===== config.mk =====
export PLATFORM = asap7
export DESIGN_NAME = dc_fifo_write_ctrl
export DESIGN_NICKNAME = d
export VERILOG_FILES = /design/src/rtl/dc_fifo_pkg.sv /design/src/rtl/dc_onehot_to_bin.sv /design/src/rtl/dc_fifo_write_ctrl.sv
export SDC_FILE = /design/constraint.sdc
export NUM_CORES = 1
export LEC_CHECK = 0
export BUFFER_PORTS_ARGS = -buffer_cell BUFx4_ASAP7_75t_R
export CORE_MARGIN = 1
export CORE_UTILIZATION = 32
export CORNER = TC
export DETAILED_ROUTE_END_ITERATION = 8
export PLACE_DENSITY = 0.75
export SETUP_SLACK_MARGIN = 10.0
export SYNTH_ARGS = -nofsm -noshare
export SYNTH_HDL_FRONTEND = slang
export SYNTH_HIERARCHICAL = 1
export SYNTH_MINIMUM_KEEP_SIZE = 0
export SYNTH_SLANG_ARGS = --single-unit

===== constraint.sdc =====
# times in ps, capacitances in fF
create_clock -name clk -period 270 [get_ports clk]
set_input_delay 27 -clock clk [delete_from_list [all_inputs] [get_ports clk]]
set_output_delay 27 -clock clk [all_outputs]
set_load 0.5 [all_outputs]

===== src/rtl/dc_fifo_pkg.sv =====
// -----------------------------------------------------------------------------
// dc_fifo_pkg
//   Definitions shared by the write controller and the buffer-side modules of
//   the dual-clock token-ring FIFO.
//   - log2  : ceiling log2, used to size binary slot indices and level outputs.
//   - rotl1 : rotate a one-hot pointer left by one slot inside a ring of
//             'depth' slots (bit depth-1 wraps to bit 0). Pointers are carried
//             zero-extended to PTR_MAX bits so one function serves every depth.
// -----------------------------------------------------------------------------
package dc_fifo_pkg;

   // Widest one-hot ring supported by rotl1.
   localparam int PTR_MAX = 64;

   function automatic int log2(input int value);
      int result;
      result = 0;
      for (int i = 0; i < 31; i++) begin
         if ((32'sd1 <<< i) < value) begin
            result = i + 1;
         end else begin
            result = result;
         end
      end
      return result;
   endfunction

   // Bits at or above 'depth' are outside the ring and come back as zero.
   function automatic logic [PTR_MAX-1:0] rotl1(input logic [PTR_MAX-1:0] vec,
                                                input int depth);
      logic [PTR_MAX-1:0] result;
      result = '0;
      for (int i = 0; i < PTR_MAX; i++) begin
         if (i == 0) begin
            result[i] = vec[depth-1];
         end else if (i < depth) begin
            result[i] = vec[i-1];
         end else begin
            result[i] = 1'b0;
         end
      end
      return result;
   endfunction

endpackage


===== src/rtl/dc_onehot_to_bin.sv =====
// -----------------------------------------------------------------------------
// dc_onehot_to_bin
//   OR-reduction one-hot to binary encoder: output bit b is the OR of every
//   input bit whose index has bit b set. A non-one-hot input yields the OR of
//   the indices of its set bits (no priority logic).
// Ports
//   onehot  in   WIDTH       one-hot slot vector
//   bin     out  BIN_WIDTH   binary index of the set bit
// -----------------------------------------------------------------------------
module dc_onehot_to_bin
   import dc_fifo_pkg::*;
#(
   parameter  int WIDTH     = 8,
   localparam int BIN_WIDTH = log2(WIDTH)
) (
   input  logic [WIDTH-1:0]     onehot,
   output logic [BIN_WIDTH-1:0] bin
);

   // Encode: each output bit collects the slots whose index contains that bit.
   always_comb begin
      bin = '0;
      for (int b = 0; b < BIN_WIDTH; b++) begin
         for (int i = 0; i < WIDTH; i++) begin
            if (i[b]) begin
               bin[b] = bin[b] | onehot[i];
            end else begin
               bin[b] = bin[b];
            end
         end
      end
   end

endmodule


===== src/rtl/dc_fifo_write_ctrl.sv =====
// -----------------------------------------------------------------------------
// dc_fifo_write_ctrl
//   Write-side controller of the dual-clock token-ring FIFO, directly upstream
//   of dc_data_buffer. The write pointer is one-hot and advances by one slot on
//   every accepted beat. One slot is always left empty, so wp == rp means empty
//   and "next wp == rp" means full.
//
//   Optional build macro: DC_WR_SYNC_EN
//     defined   : read_pointer is passed through a 2-flop synchronizer on clk
//                 (reset value = slot 0); ready_out/level see a change after
//                 exactly two clk edges.
//     undefined : read_pointer is used directly (already synchronized outside).
//
// Ports
//   clk            in   1             write-domain clock
//   rstn           in   1             asynchronous active-low reset
//   data_in        in   DATA_WIDTH    upstream payload
//   valid_in       in   1             upstream valid
//   ready_out      out  1             upstream ready (not full)
//   write_pointer  out  BUFFER_DEPTH  one-hot write slot, also exported to read side
//   write_data     out  DATA_WIDTH    payload to dc_data_buffer (= data_in)
//   read_pointer   in   BUFFER_DEPTH  one-hot next-read slot from read domain
//   level          out  LEVEL_WIDTH   entries held, writer's (conservative) view
// -----------------------------------------------------------------------------
module dc_fifo_write_ctrl
   import dc_fifo_pkg::*;
#(
   parameter  int DATA_WIDTH   = 32,
   parameter  int BUFFER_DEPTH = 8,
   localparam int LEVEL_WIDTH  = log2(BUFFER_DEPTH)
) (
   input  logic                    clk,
   input  logic                    rstn,
   input  logic [DATA_WIDTH-1:0]   data_in,
   input  logic                    valid_in,
   output logic                    ready_out,
   output logic [BUFFER_DEPTH-1:0] write_pointer,
   output logic [DATA_WIDTH-1:0]   write_data,
   input  logic [BUFFER_DEPTH-1:0] read_pointer,
   output logic [LEVEL_WIDTH-1:0]  level
);

   localparam logic [BUFFER_DEPTH-1:0] PTR_INIT  = {{(BUFFER_DEPTH-1){1'b0}}, 1'b1};
   localparam logic [LEVEL_WIDTH:0]    DEPTH_EXT = (LEVEL_WIDTH+1)'(BUFFER_DEPTH);

   logic [BUFFER_DEPTH-1:0] rp_int;
   logic [PTR_MAX-1:0]      wp_ext;
   logic [PTR_MAX-1:0]      rp_ext;
   logic [PTR_MAX-1:0]      wp_rot;
   logic                    full;
   logic                    accept;
   logic [LEVEL_WIDTH-1:0]  wp_bin;
   logic [LEVEL_WIDTH-1:0]  rp_bin;
   logic [LEVEL_WIDTH:0]    level_ext;
   logic                    unused_level_msb;

`ifdef DC_WR_SYNC_EN
   logic [BUFFER_DEPTH-1:0] rp_meta;
   logic [BUFFER_DEPTH-1:0] rp_sync;

   // Two-stage synchronizer for the read pointer coming from the read domain.
   always_ff @(posedge clk or negedge rstn) begin
      if (!rstn) begin
         rp_meta <= PTR_INIT;
         rp_sync <= PTR_INIT;
      end else begin
         rp_meta <= read_pointer;
         rp_sync <= rp_meta;
      end
   end

   assign rp_int = rp_sync;
`else
   assign rp_int = read_pointer;
`endif

   // The buffer writes the slot at write_pointer every cycle; that slot is not
   // yet visible to the reader, so passing data straight through is safe.
   assign write_data = data_in;

   // Zero-extend both pointers into the package's common ring width.
   always_comb begin
      wp_ext = '0;
      rp_ext = '0;
      wp_ext[BUFFER_DEPTH-1:0] = write_pointer;
      rp_ext[BUFFER_DEPTH-1:0] = rp_int;
   end

   assign wp_rot    = rotl1(wp_ext, BUFFER_DEPTH);
   assign full      = |(wp_rot & rp_ext);
   assign ready_out = ~full;
   assign accept    = valid_in & ready_out;

   // Pointer only ever rotates or reloads slot 0, so it stays one-hot even if
   // read_pointer is garbage (garbage can only stall it).
   always_ff @(posedge clk or negedge rstn) begin
      if (!rstn) begin
         write_pointer <= PTR_INIT;
      end else if (accept) begin
         write_pointer <= wp_rot[BUFFER_DEPTH-1:0];
      end else begin
         write_pointer <= write_pointer;
      end
   end

   dc_onehot_to_bin #(
      .WIDTH (BUFFER_DEPTH)
   ) u_wp_bin (
      .onehot (write_pointer),
      .bin    (wp_bin)
   );

   dc_onehot_to_bin #(
      .WIDTH (BUFFER_DEPTH)
   ) u_rp_bin (
      .onehot (rp_int),
      .bin    (rp_bin)
   );

   // Fill level = (wp - rp) mod BUFFER_DEPTH; the add-back handles wrap and
   // also covers depths that are not a power of two.
   always_comb begin
      level_ext = {1'b0, wp_bin} - {1'b0, rp_bin};
      if (wp_bin < rp_bin) begin
         level_ext = level_ext + DEPTH_EXT;
      end else begin
         level_ext = level_ext;
      end
   end

   assign level            = level_ext[LEVEL_WIDTH-1:0];
   assign unused_level_msb = level_ext[LEVEL_WIDTH];

endmodule

Word-level counts from Yosys, hierarchy flattened
Cells that the tools add are included.
- register bits: 8
- input bits: 43
- output and inout bits: 44
- word-level logic and storage cells: 27
- add/subtract/negate cells: 2
- $lt $le $gt $ge: 1
- multiplexer cells: 1
- bitwise logic cells: 21
- reductions and logical operators: 1
- operators by type and width (cell ; number):
    $reduce_or A64 Y1 ; 1
    $or A1 B1 Y1 ; 18
    $and A8 B8 Y8 ; 1
    $add A3 B1 Y3 const B ; 1
    $lt A3 B3 Y1 ; 1
    $mux W3 ; 1
    $sub A3 B3 Y3 ; 1
    $and A1 B1 Y1 ; 1
    $not A1 Y1 ; 1

Depth between registers and ports, before layout
Gate-level depths: netlist (run 1).
- word-level depth: 6
- mapped depth: 7
- mapped depth without buffers: 7

Hierarchy
The synthesis (run 1) kept the hierarchy.
- modules (own cells, without submodules) (module ; times used ; cells each ; area an instance (um^2)):
    dc_fifo_write_ctrl ; 1 ; 80 ; 9.331
    dc_onehot_to_bin ; 2 ; 3 ; 0.306

Least setup slack after synthesis (run 1)
OpenSTA, ideal clock, no wires.
- kind: flip-flop to output port
- from: register write_pointer[7]
- to: output port level[2]
- data arrival time: 240.7 ps
- data required time: 243.0 ps
- setup slack: 2.3 ps
- stages on the path, launching flop included: 8
- buffers on the path: 0
- path through: DFFASRHQNx1 -> INVx1 -> OR4x1 -> INVx1 -> NAND2x1 -> FAx1 -> XNOR2x2 -> XNOR2x2
- word-level cells in the longest chain between the ends: 4
- elaborated cells on any way between the ends: 7
- ends and longest elaborated chain (element ; line ; source):
    start: declaration ; dc_fifo_write_ctrl.sv:37 ; output logic [BUFFER_DEPTH-1:0] write_pointer,
    start signal: assignment ; dc_fifo_write_ctrl.sv:100 ; write_pointer <= wp_rot[BUFFER_DEPTH-1:0];
    start signal: assignment ; dc_fifo_write_ctrl.sv:102 ; write_pointer <= write_pointer;
    $or A1 B1 Y1 * ; dc_onehot_to_bin.sv:26 ; bin[b] = bin[b] | onehot[i];
    net wp_bin[0] ; dc_fifo_write_ctrl.sv:52 ; logic [LEVEL_WIDTH-1:0] wp_bin;
    $sub A3 B3 Y3 ; dc_fifo_write_ctrl.sv:123 ; level_ext = {1'b0, wp_bin} - {1'b0, rp_bin};
    $add A3 B1 Y3 ; dc_fifo_write_ctrl.sv:125 ; level_ext = level_ext + DEPTH_EXT;
    $mux W3 * ; dc_fifo_write_ctrl.sv:124 ; if (wp_bin < rp_bin) begin
    end: declaration ; dc_fifo_write_ctrl.sv:40 ; output logic [LEVEL_WIDTH-1:0] level
Mark *: on every way through the listed nets, which the timed path passes. The rest lies on a longest branch.

Worst setup path after layout (run 1)
- from: register write_pointer[3]
- to: output port level[2]
- word-level cells in the longest chain between the ends: 6
- elaborated cells on any way between the ends: 10
- ends and longest elaborated chain (element ; line):
    $or A1 B1 Y1 * (3 in a row) ; dc_onehot_to_bin.sv:26
    net wp_bin[0] ; dc_fifo_write_ctrl.sv:52
    $sub A3 B3 Y3 ; dc_fifo_write_ctrl.sv:123
    $add A3 B1 Y3 ; dc_fifo_write_ctrl.sv:125
    $mux W3 * ; dc_fifo_write_ctrl.sv:124
Marked as above.

==> metrics.md, run 1 <==
| Metric | Value |
|---|---|
| Post-Layout Cell Count | 143 |
| Die Span X | 7.574 microns |
| # DRC | 0 |
| Clock Skews | 1.960 ps |
| Setup violators final | 2 |
| WL M3 | 102 microns |
| Status | complete, but fails checks |
| Maximum clock insertion buffer count | 2 |
| CTS tree | built |
| H-tree Lvls | 1 |
| Distinct cells, synth | 15 |
| Largest net degree at the start of global routing | 17 |
| Grt ovf | 0 |
| Layout net count | 149 |
| Ys Warns | 34 |
| Setup ws final | -49.68 ps |
| HPWL after detailed placement | 181.6 microns |
| Minimum clock period | 319.7 ps |
| CP peak stage delay | 64 ps |
| Global placement routability congestion | 0.5438 |
| Util after Layout | 44.56% |
| Max-cap violation count | 0 |
| Fin. max-slew vios | 0 |
| Worst-path fanout max | 2 |
| Syn-to-layout area delta | 33.28% |
| Vias | 745 |
| Routed length per instance | 1.601 microns |
| Mapped Area | 9.944 sq um |
| Worst-Margin Slew | 40.10 ps |
| Worst vdd ir | 0.005962 V |
| Leakage Power | 0.01133 uW |
| Fraction of layout cells with a size suffix above 1 | 59.22% |
| Critical path arrival | 293 ps |
| Highest metal used | M6 |
| Die area | 57.37 sq um |
| Number of global-route vias before repair | 772 |
| Psw | 95.34 uW |
| Final WL | 229 microns |
| Placed Cells | 133 |
| Num rows | 20 |
| Most frequent cells in the layout | BUFx4 (18), BUFx3 (15), NAND2x1 (9) |
| Critical Path RT | 243 ps |
| Sw Share | 34.19% |
| Buffers on Ports | 22 |
| CTS sink count | 8 |
| PD cells | 21040 nW/um^2 |
| Place WS | -12.38 ps |
| First-pass GRT wire length | 359 microns |
| Reg with most FFs | write_pointer |
| Violated checks | negative setup slack |
| Commonest non-fill, non-tap cell in the layout | BUFx4 |
| Placed inst area | 12.20 sq um |
| Final Hold Viols | 0 |
| Initial core utilization | 33.43% |
| N_diodes | 0 |
| IO Pins | 87 |
| Kind of critical path | reg -> out |
| Clk pwr share | 8.7% |
| Multi-input logic area | 3.893 sq um |
| CTS Buf Count | 3 |
| Chip Height | 7.574 microns |
| Largest regs | write_pointer: 8 flops |
| RSZ-0062 raised after global routing | true |
| Seq/Total Area, Yosys | 30.50% |
| Startpoint Class | flip-flop |
| Hold Path Class | in -> async |
| Combinational fraction of design power | 63.5% |
| Avg Inst Size Synth | 0.1156 sq um |
| Max Fclk | 3.128 GHz |
| Design area | 13.25 sq um |
| Int Pwr | 183.5 uW |
| Seq cells post-synth | 8 |
| Max FFs per register | 8 |
| Clock Latency Late Sink | 38 ps |
| Worst Setup End Kind | primary output |
| DR iter-0 viols | 4 |
| Slew HR | 87.47% |
| Area occupied by registers | 3.033 sq um |
| DR vias/cell | 5.210 |
| Tot GR Track Use | 5.019% |
| Core area | 29.74 sq um |
| Period utilization | 118.4% |
| Share of total power in sequential cells | 27.9% |
| Root Buffer | BUFx2 |
| WL M2 | 78 microns |
| Crit path max-delay cell type | DFFASRHQNx1 |
| Most frequent CP cell | XNOR2x2 |
| Synth Instances | 86 |
| CP cell instances | INVx2 -> OR4x1 -> INVx1 -> NAND2x1 -> FAx1 -> XNOR2x2 -> XNOR2x2 -> BUFx6f |
| M4 WL post-DR | 34 microns |
| Total Power | 278.9 uW |
| Fillcell total | 167 |
| DR pass1 iterations | 2 |
| Clock transition at path regs | 17 ps |
| DRT antenna net count | 0 |
==> power by group through the flow <==
stage | combinational (uW) | sequential (uW) | clock (uW)
2_1_floorplan | 79.0 | 77.6 | 0
3_3_place_gp | 157 | 78.5 | 0
3_5_place_dp | 157 | 79.0 | 0
4_1_cts | 172 | 77.8 | 24.2
5_1_grt | 184 | 78.8 | 25.7
6_report | 177 | 77.7 | 24.2
==> what timing repair did <==
| item | in CTS | in global routing |
|---|---|---|
| hold buffers | 1 | 0 |
| resized for setup | 4 | 4 |
| endpoints found under the setup margin | 3 | 12 |
| endpoints found under the hold margin | 8 | 0 |
| pin swaps | 6 | 6 |
| setup buffers | 3 | 4 |
==> Yosys cell counts (all sizes together) <==
library cell  count  area (sq um)
AND4              1        0.1166
AND5              1        0.2916
AOI22             4        0.5832
BUF              33         2.479
DFFASRHQN         8         3.033
FA                1        0.2041
INV              11        0.4957
NAND2             9        0.7873
OA21              8        0.8165
OR4               6        0.6124
TIEHI             1       0.04374
XNOR2             2        0.3208
XOR2              1        0.1604
==> cell families (layout without fill, tap and decap cells) <==
| logic type | count (synthesis) | in the layout | synth area share [%] |
|---|---|---|---|
| adder cells (fa/ha/maj) | 1 | 1 | 2.053 |
| other | 1 | 8 | 0.4399 |
| XOR/XNOR | 3 | 3 | 4.839 |
| flip-flops | 8 | 8 | 30.50 |
| AO/OA/AOI/OAI | 12 | 12 | 14.08 |
| AND/OR/NAND/NOR | 17 | 17 | 18.18 |
| buffers and inverters | 44 | 54 | 29.91 |
==> layout make-up <==
cell class	count	area share, %
multi-input combinational	33	29.37
clock buffer	3	1.650
inverter	11	4.180
sequential	8	22.88
tap	40	8.801
timing repair buffer	40	30.47
tie	8	2.640
==> final timing paths <==
check | to | cells after the start | start | slack, ps
max | level[2] | 8 | write_pointer[3]$_DFFE_PN0P_ | -50
min | write_pointer[2]$_DFFE_PN0P_ | 2 | rstn | 2
max reg2reg | write_pointer[4]$_DFFE_PN0P_ | 7 | write_pointer[3]$_DFFE_PN0P_ | 27
min reg2reg | write_pointer[5]$_DFFE_PN0P_ | 2 | write_pointer[4]$_DFFE_PN0P_ | 71
max in group asynchronous | write_pointer[0]$_DFFE_PN1P_ | 2 | rstn | 243
min in group clk | write_data[10] | 0 | data_in[10] | 54
==> worst max-delay path, delay by kind of cell, from the launching register on <==
family        cells  cell delay (ps)
xor+xnor          2               72
simple gates      2               54
flops             1               64
fa+ha+maj         1               24
buf+inv           3               39
==> per-stage QoR <==
step	hold slack (ps)	setup TNS, ps
6_report	1.701	-65.22
3_3_place_gp	29.02	-9.986
2_1_floorplan	0.3324	0
5_1_grt	0.9075	-85.62
4_1_cts	1.808	-70.26
3_5_place_dp	29.69	-12.38
==> per-layer routing <==
| layer | vias to the layer above | track usage (%) |
|---|---|---|
| M6 | 0 | 1.222 |
| M4 | 41 | 4.063 |
| M2 | 372 | 9.097 |
| M5 | 16 | 2.111 |
| M3 | 46 | 8.958 |
| M7 | - | 0 |
| M1 | 270 | - |
Power figures use the tool's default switching activity.
==> run 2, diff against run 1 <==
- CORE_UTILIZATION: 32 -> 36
- PLACE_DENSITY: 0.75 -> 0.8
- clock period: 270 -> 300 ps (I/O delays scaled with it)
==> run 2 against run 1 <==
Largest power group unchanged. The flow still finishes with violations (negative setup slack). Wire length decreased by 8.7%. Final cell count fell by 4.2%. Flip-flop and latch count did not move. Largest cell class is now multi-input gates. Critical endpoint unchanged.
==> metrics.md, run 2 (synthesis results as in run 1) <==
| Metric | Value |
|---|---|
| Status | complete, but fails checks |
| Violated checks | negative setup slack |
| Crit path max-delay cell type | DFFASRHQNx1 |
| Reg2reg setup slack | 43 ps (+16 ps) |
| Worst vdd ir | 0.005914 V (-0.80%) |
| Worst-path fanout max | 2 (unchanged) |
| Clock Skews | 2.056 ps (+0.09554 ps) |
| Design area | 12.64 sq um (-4.6%) |
| Max Fclk | 3.126 GHz |
| DR pass1 iterations | 2 (unchanged) |
| Kind of critical path | reg -> out |
| Worst-Margin Slew | 73.50 ps (+33.40 ps) |
| Largest regs | write_pointer: 8 flops |
| CTS tree | built |
| DRT antenna net count | 0 (unchanged) |
| Slew HR | 77.03% (-10 points) |
| Commonest non-fill, non-tap cell in the layout | BUFx4 |
| Final Hold Viols | 0 (unchanged) |
| Setup violators final | 1 (-1) |
| Largest net degree at the start of global routing | 17 (unchanged) |
| Initial core utilization | 37.39% (+4.0 points) |
| CP cell instances | INVx1 -> OR4x1 -> INVx1 -> NAND2x1 -> FAx1 -> XNOR2x2 -> XNOR2x2 -> BUFx6f |
| IO Pins | 87 (unchanged) |
| PD cells | 18650 nW/um^2 (-11%) |
| CTS Buf Count | 3 (unchanged) |
| H-tree Lvls | 1 (unchanged) |
| WL M3 | 86 microns (-16%) |
| RSZ-0062 raised after global routing | true |
| Period utilization | 106.6% |
| Core area | 26.59 sq um (-11%) |
| FF-to-FF Start | write_pointer[1]$_DFFE_PN0P_ |
| Die area | 52.64 sq um (-8.2%) |
| Post-Layout Cell Count | 137 (-4.2%) |
| Grt ovf | 0 (unchanged) |
| Setup ws final | -19.88 ps (+29.80 ps) |
| R2R depth | 6 (-1) |
| Die Span X | 7.255 microns (-4.2%) |
| N_diodes | 0 (unchanged) |
| Leakage Power | 0.01022 uW (-9.8%) |
| Clock Latency Late Sink | 37 ps (about the same) |
| Routed length per instance | 1.526 microns (-4.7%) |
| Chip Height | 7.255 microns (-4.2%) |
| M4 WL post-DR | 42 microns (+24%) |
| Syn-to-layout area delta | 27.12% |
| Fraction of layout cells with a size suffix above 1 | 55.56% (-3.7 points) |
| Max-cap violation count | 0 (unchanged) |
| Number of global-route vias before repair | 667 (-14%) |
| Layout net count | 145 (-2.7%) |
| Util after Layout | 47.53% (+3.0 points) |
| WL M2 | 61 microns (-22%) |
| Global placement routability congestion | 0.5246 (-3.5%) |
| Root Buffer | BUFx2 |
| DR iter-0 viols | 9 (+5) |
| Clock transition at path regs | 15 ps (-2 ps) |
| Placed inst area | 11.56 sq um (-5.3%) |
| CTS sink count | 8 (unchanged) |
| Total Power | 235.7 uW (-15%) |
| Capturing point of the worst reg2reg path | write_pointer[5]$_DFFE_PN0P_ |
| Buffers on Ports | 22 (unchanged) |
| Placed Cells | 125 (-6.0%) |
| Most frequent cells in the layout | BUFx4 (20), BUFx3 (13), NAND2x1 (9) |
| Vias | 723 (-3.0%) |
| Critical path arrival | 290 ps (-3 ps) |
| CP peak stage delay | 60 ps (-4 ps) |
| Hold Path Class | in -> async |
| Tot GR Track Use | 5.162% (+0.14 points) |
| Minimum clock period | 319.9 ps |
| Reg with most FFs | write_pointer |
| First-pass GRT wire length | 323 microns (-10%) |
| Maximum clock insertion buffer count | 2 (unchanged) |
| Num rows | 19 (-5.0%) |
| DR vias/cell | 5.277 (+1.3%) |
| # DRC | 0 (unchanged) |
| Startpoint Class | flip-flop |
| HPWL after detailed placement | 174.8 microns (-3.7%) |
| Fin. max-slew vios | 0 (unchanged) |
| Max FFs per register | 8 (unchanged) |
| Worst Setup End Kind | primary output |
| Final WL | 209 microns (-8.7%) |
| Critical Path RT | 270 ps (+27 ps) |
-- run 2: changes by cell type in the layout (fill, tap and decap cells not counted) --
cell    delta
BUFx4f     -1
BUFx3      -2
INVx1      +2
BUFx6f     -3
INVx2      -2
BUFx4      +2
-- run 2: critical path, delay by kind of cell, from the launching register on --
kind	cells	cell delay (ps)
xor+xnor	2	70
simple gates	2	54
buf+inv	3	43
fa+ha+maj	1	24
flops	1	60
-- run 2: how the worst max path moves through the flow --
stage                                      start       end  cells past startpoint
floorplan           write_pointer[7]$_DFFE_PN0P_  level[2]                      7
global placement    write_pointer[3]$_DFFE_PN0P_  level[2]                      8
detailed placement  write_pointer[3]$_DFFE_PN0P_  level[2]                      8
CTS                 write_pointer[1]$_DFFE_PN0P_  level[2]                      8
global route        write_pointer[3]$_DFFE_PN0P_  level[2]                      8
finish              write_pointer[1]$_DFFE_PN0P_  level[2]                      8
-- run 2: cell type report --
class	count	area (sq um)
tap	38	1.108
tie	8	0.3499
sequential	8	3.033
timing repair buffer	36	3.514
multi-input combinational	33	3.893
inverter	11	0.5249
clock buffer	3	0.2187
fill	127	13.95
-- run 2: timing repair --
action	in CTS	in global routing
cloned	0	0
pin swaps	5	4
hold buffers	1	0
setup buffers	5	3
endpoints found under the setup margin	2	2
gates resized for setup	4	1
hold endpoints to repair	8	0
-- run 2: where the power goes --
group	leakage, uW	total [uW]	switching, uW	internal [uW]
registers	0.00150	68.8	12.2	56.6
clock network	0.000205	20.4	10.1	10.2
logic	0.00852	146	56.9	89.6
total	0.0102	236	79.3	156
-- run 2: metrics by stage --
step / TNS [ps] / hold slack [ps] / setup slack (ps)
finish: -19.88 / 5.970 / -19.88
global route: -27.83 / 4.637 / -27.83
CTS: -27.68 / 6.294 / -27.68
detailed placement: 0 / 31.92 / 5.192
global placement: 0 / 31.97 / 7.682
floorplan: 0 / 3.332 / 29.26
-- run 2: metal layers --
metal	vias up	share of wire [%]	GRT usage (%)
M6	0	0	0.5044
M3	45	41	8.631
M1	262	-	-
M4	56	20	4.955
M7	-	0	0
M5	8	8.6	3.904
M2	352	29	8.266
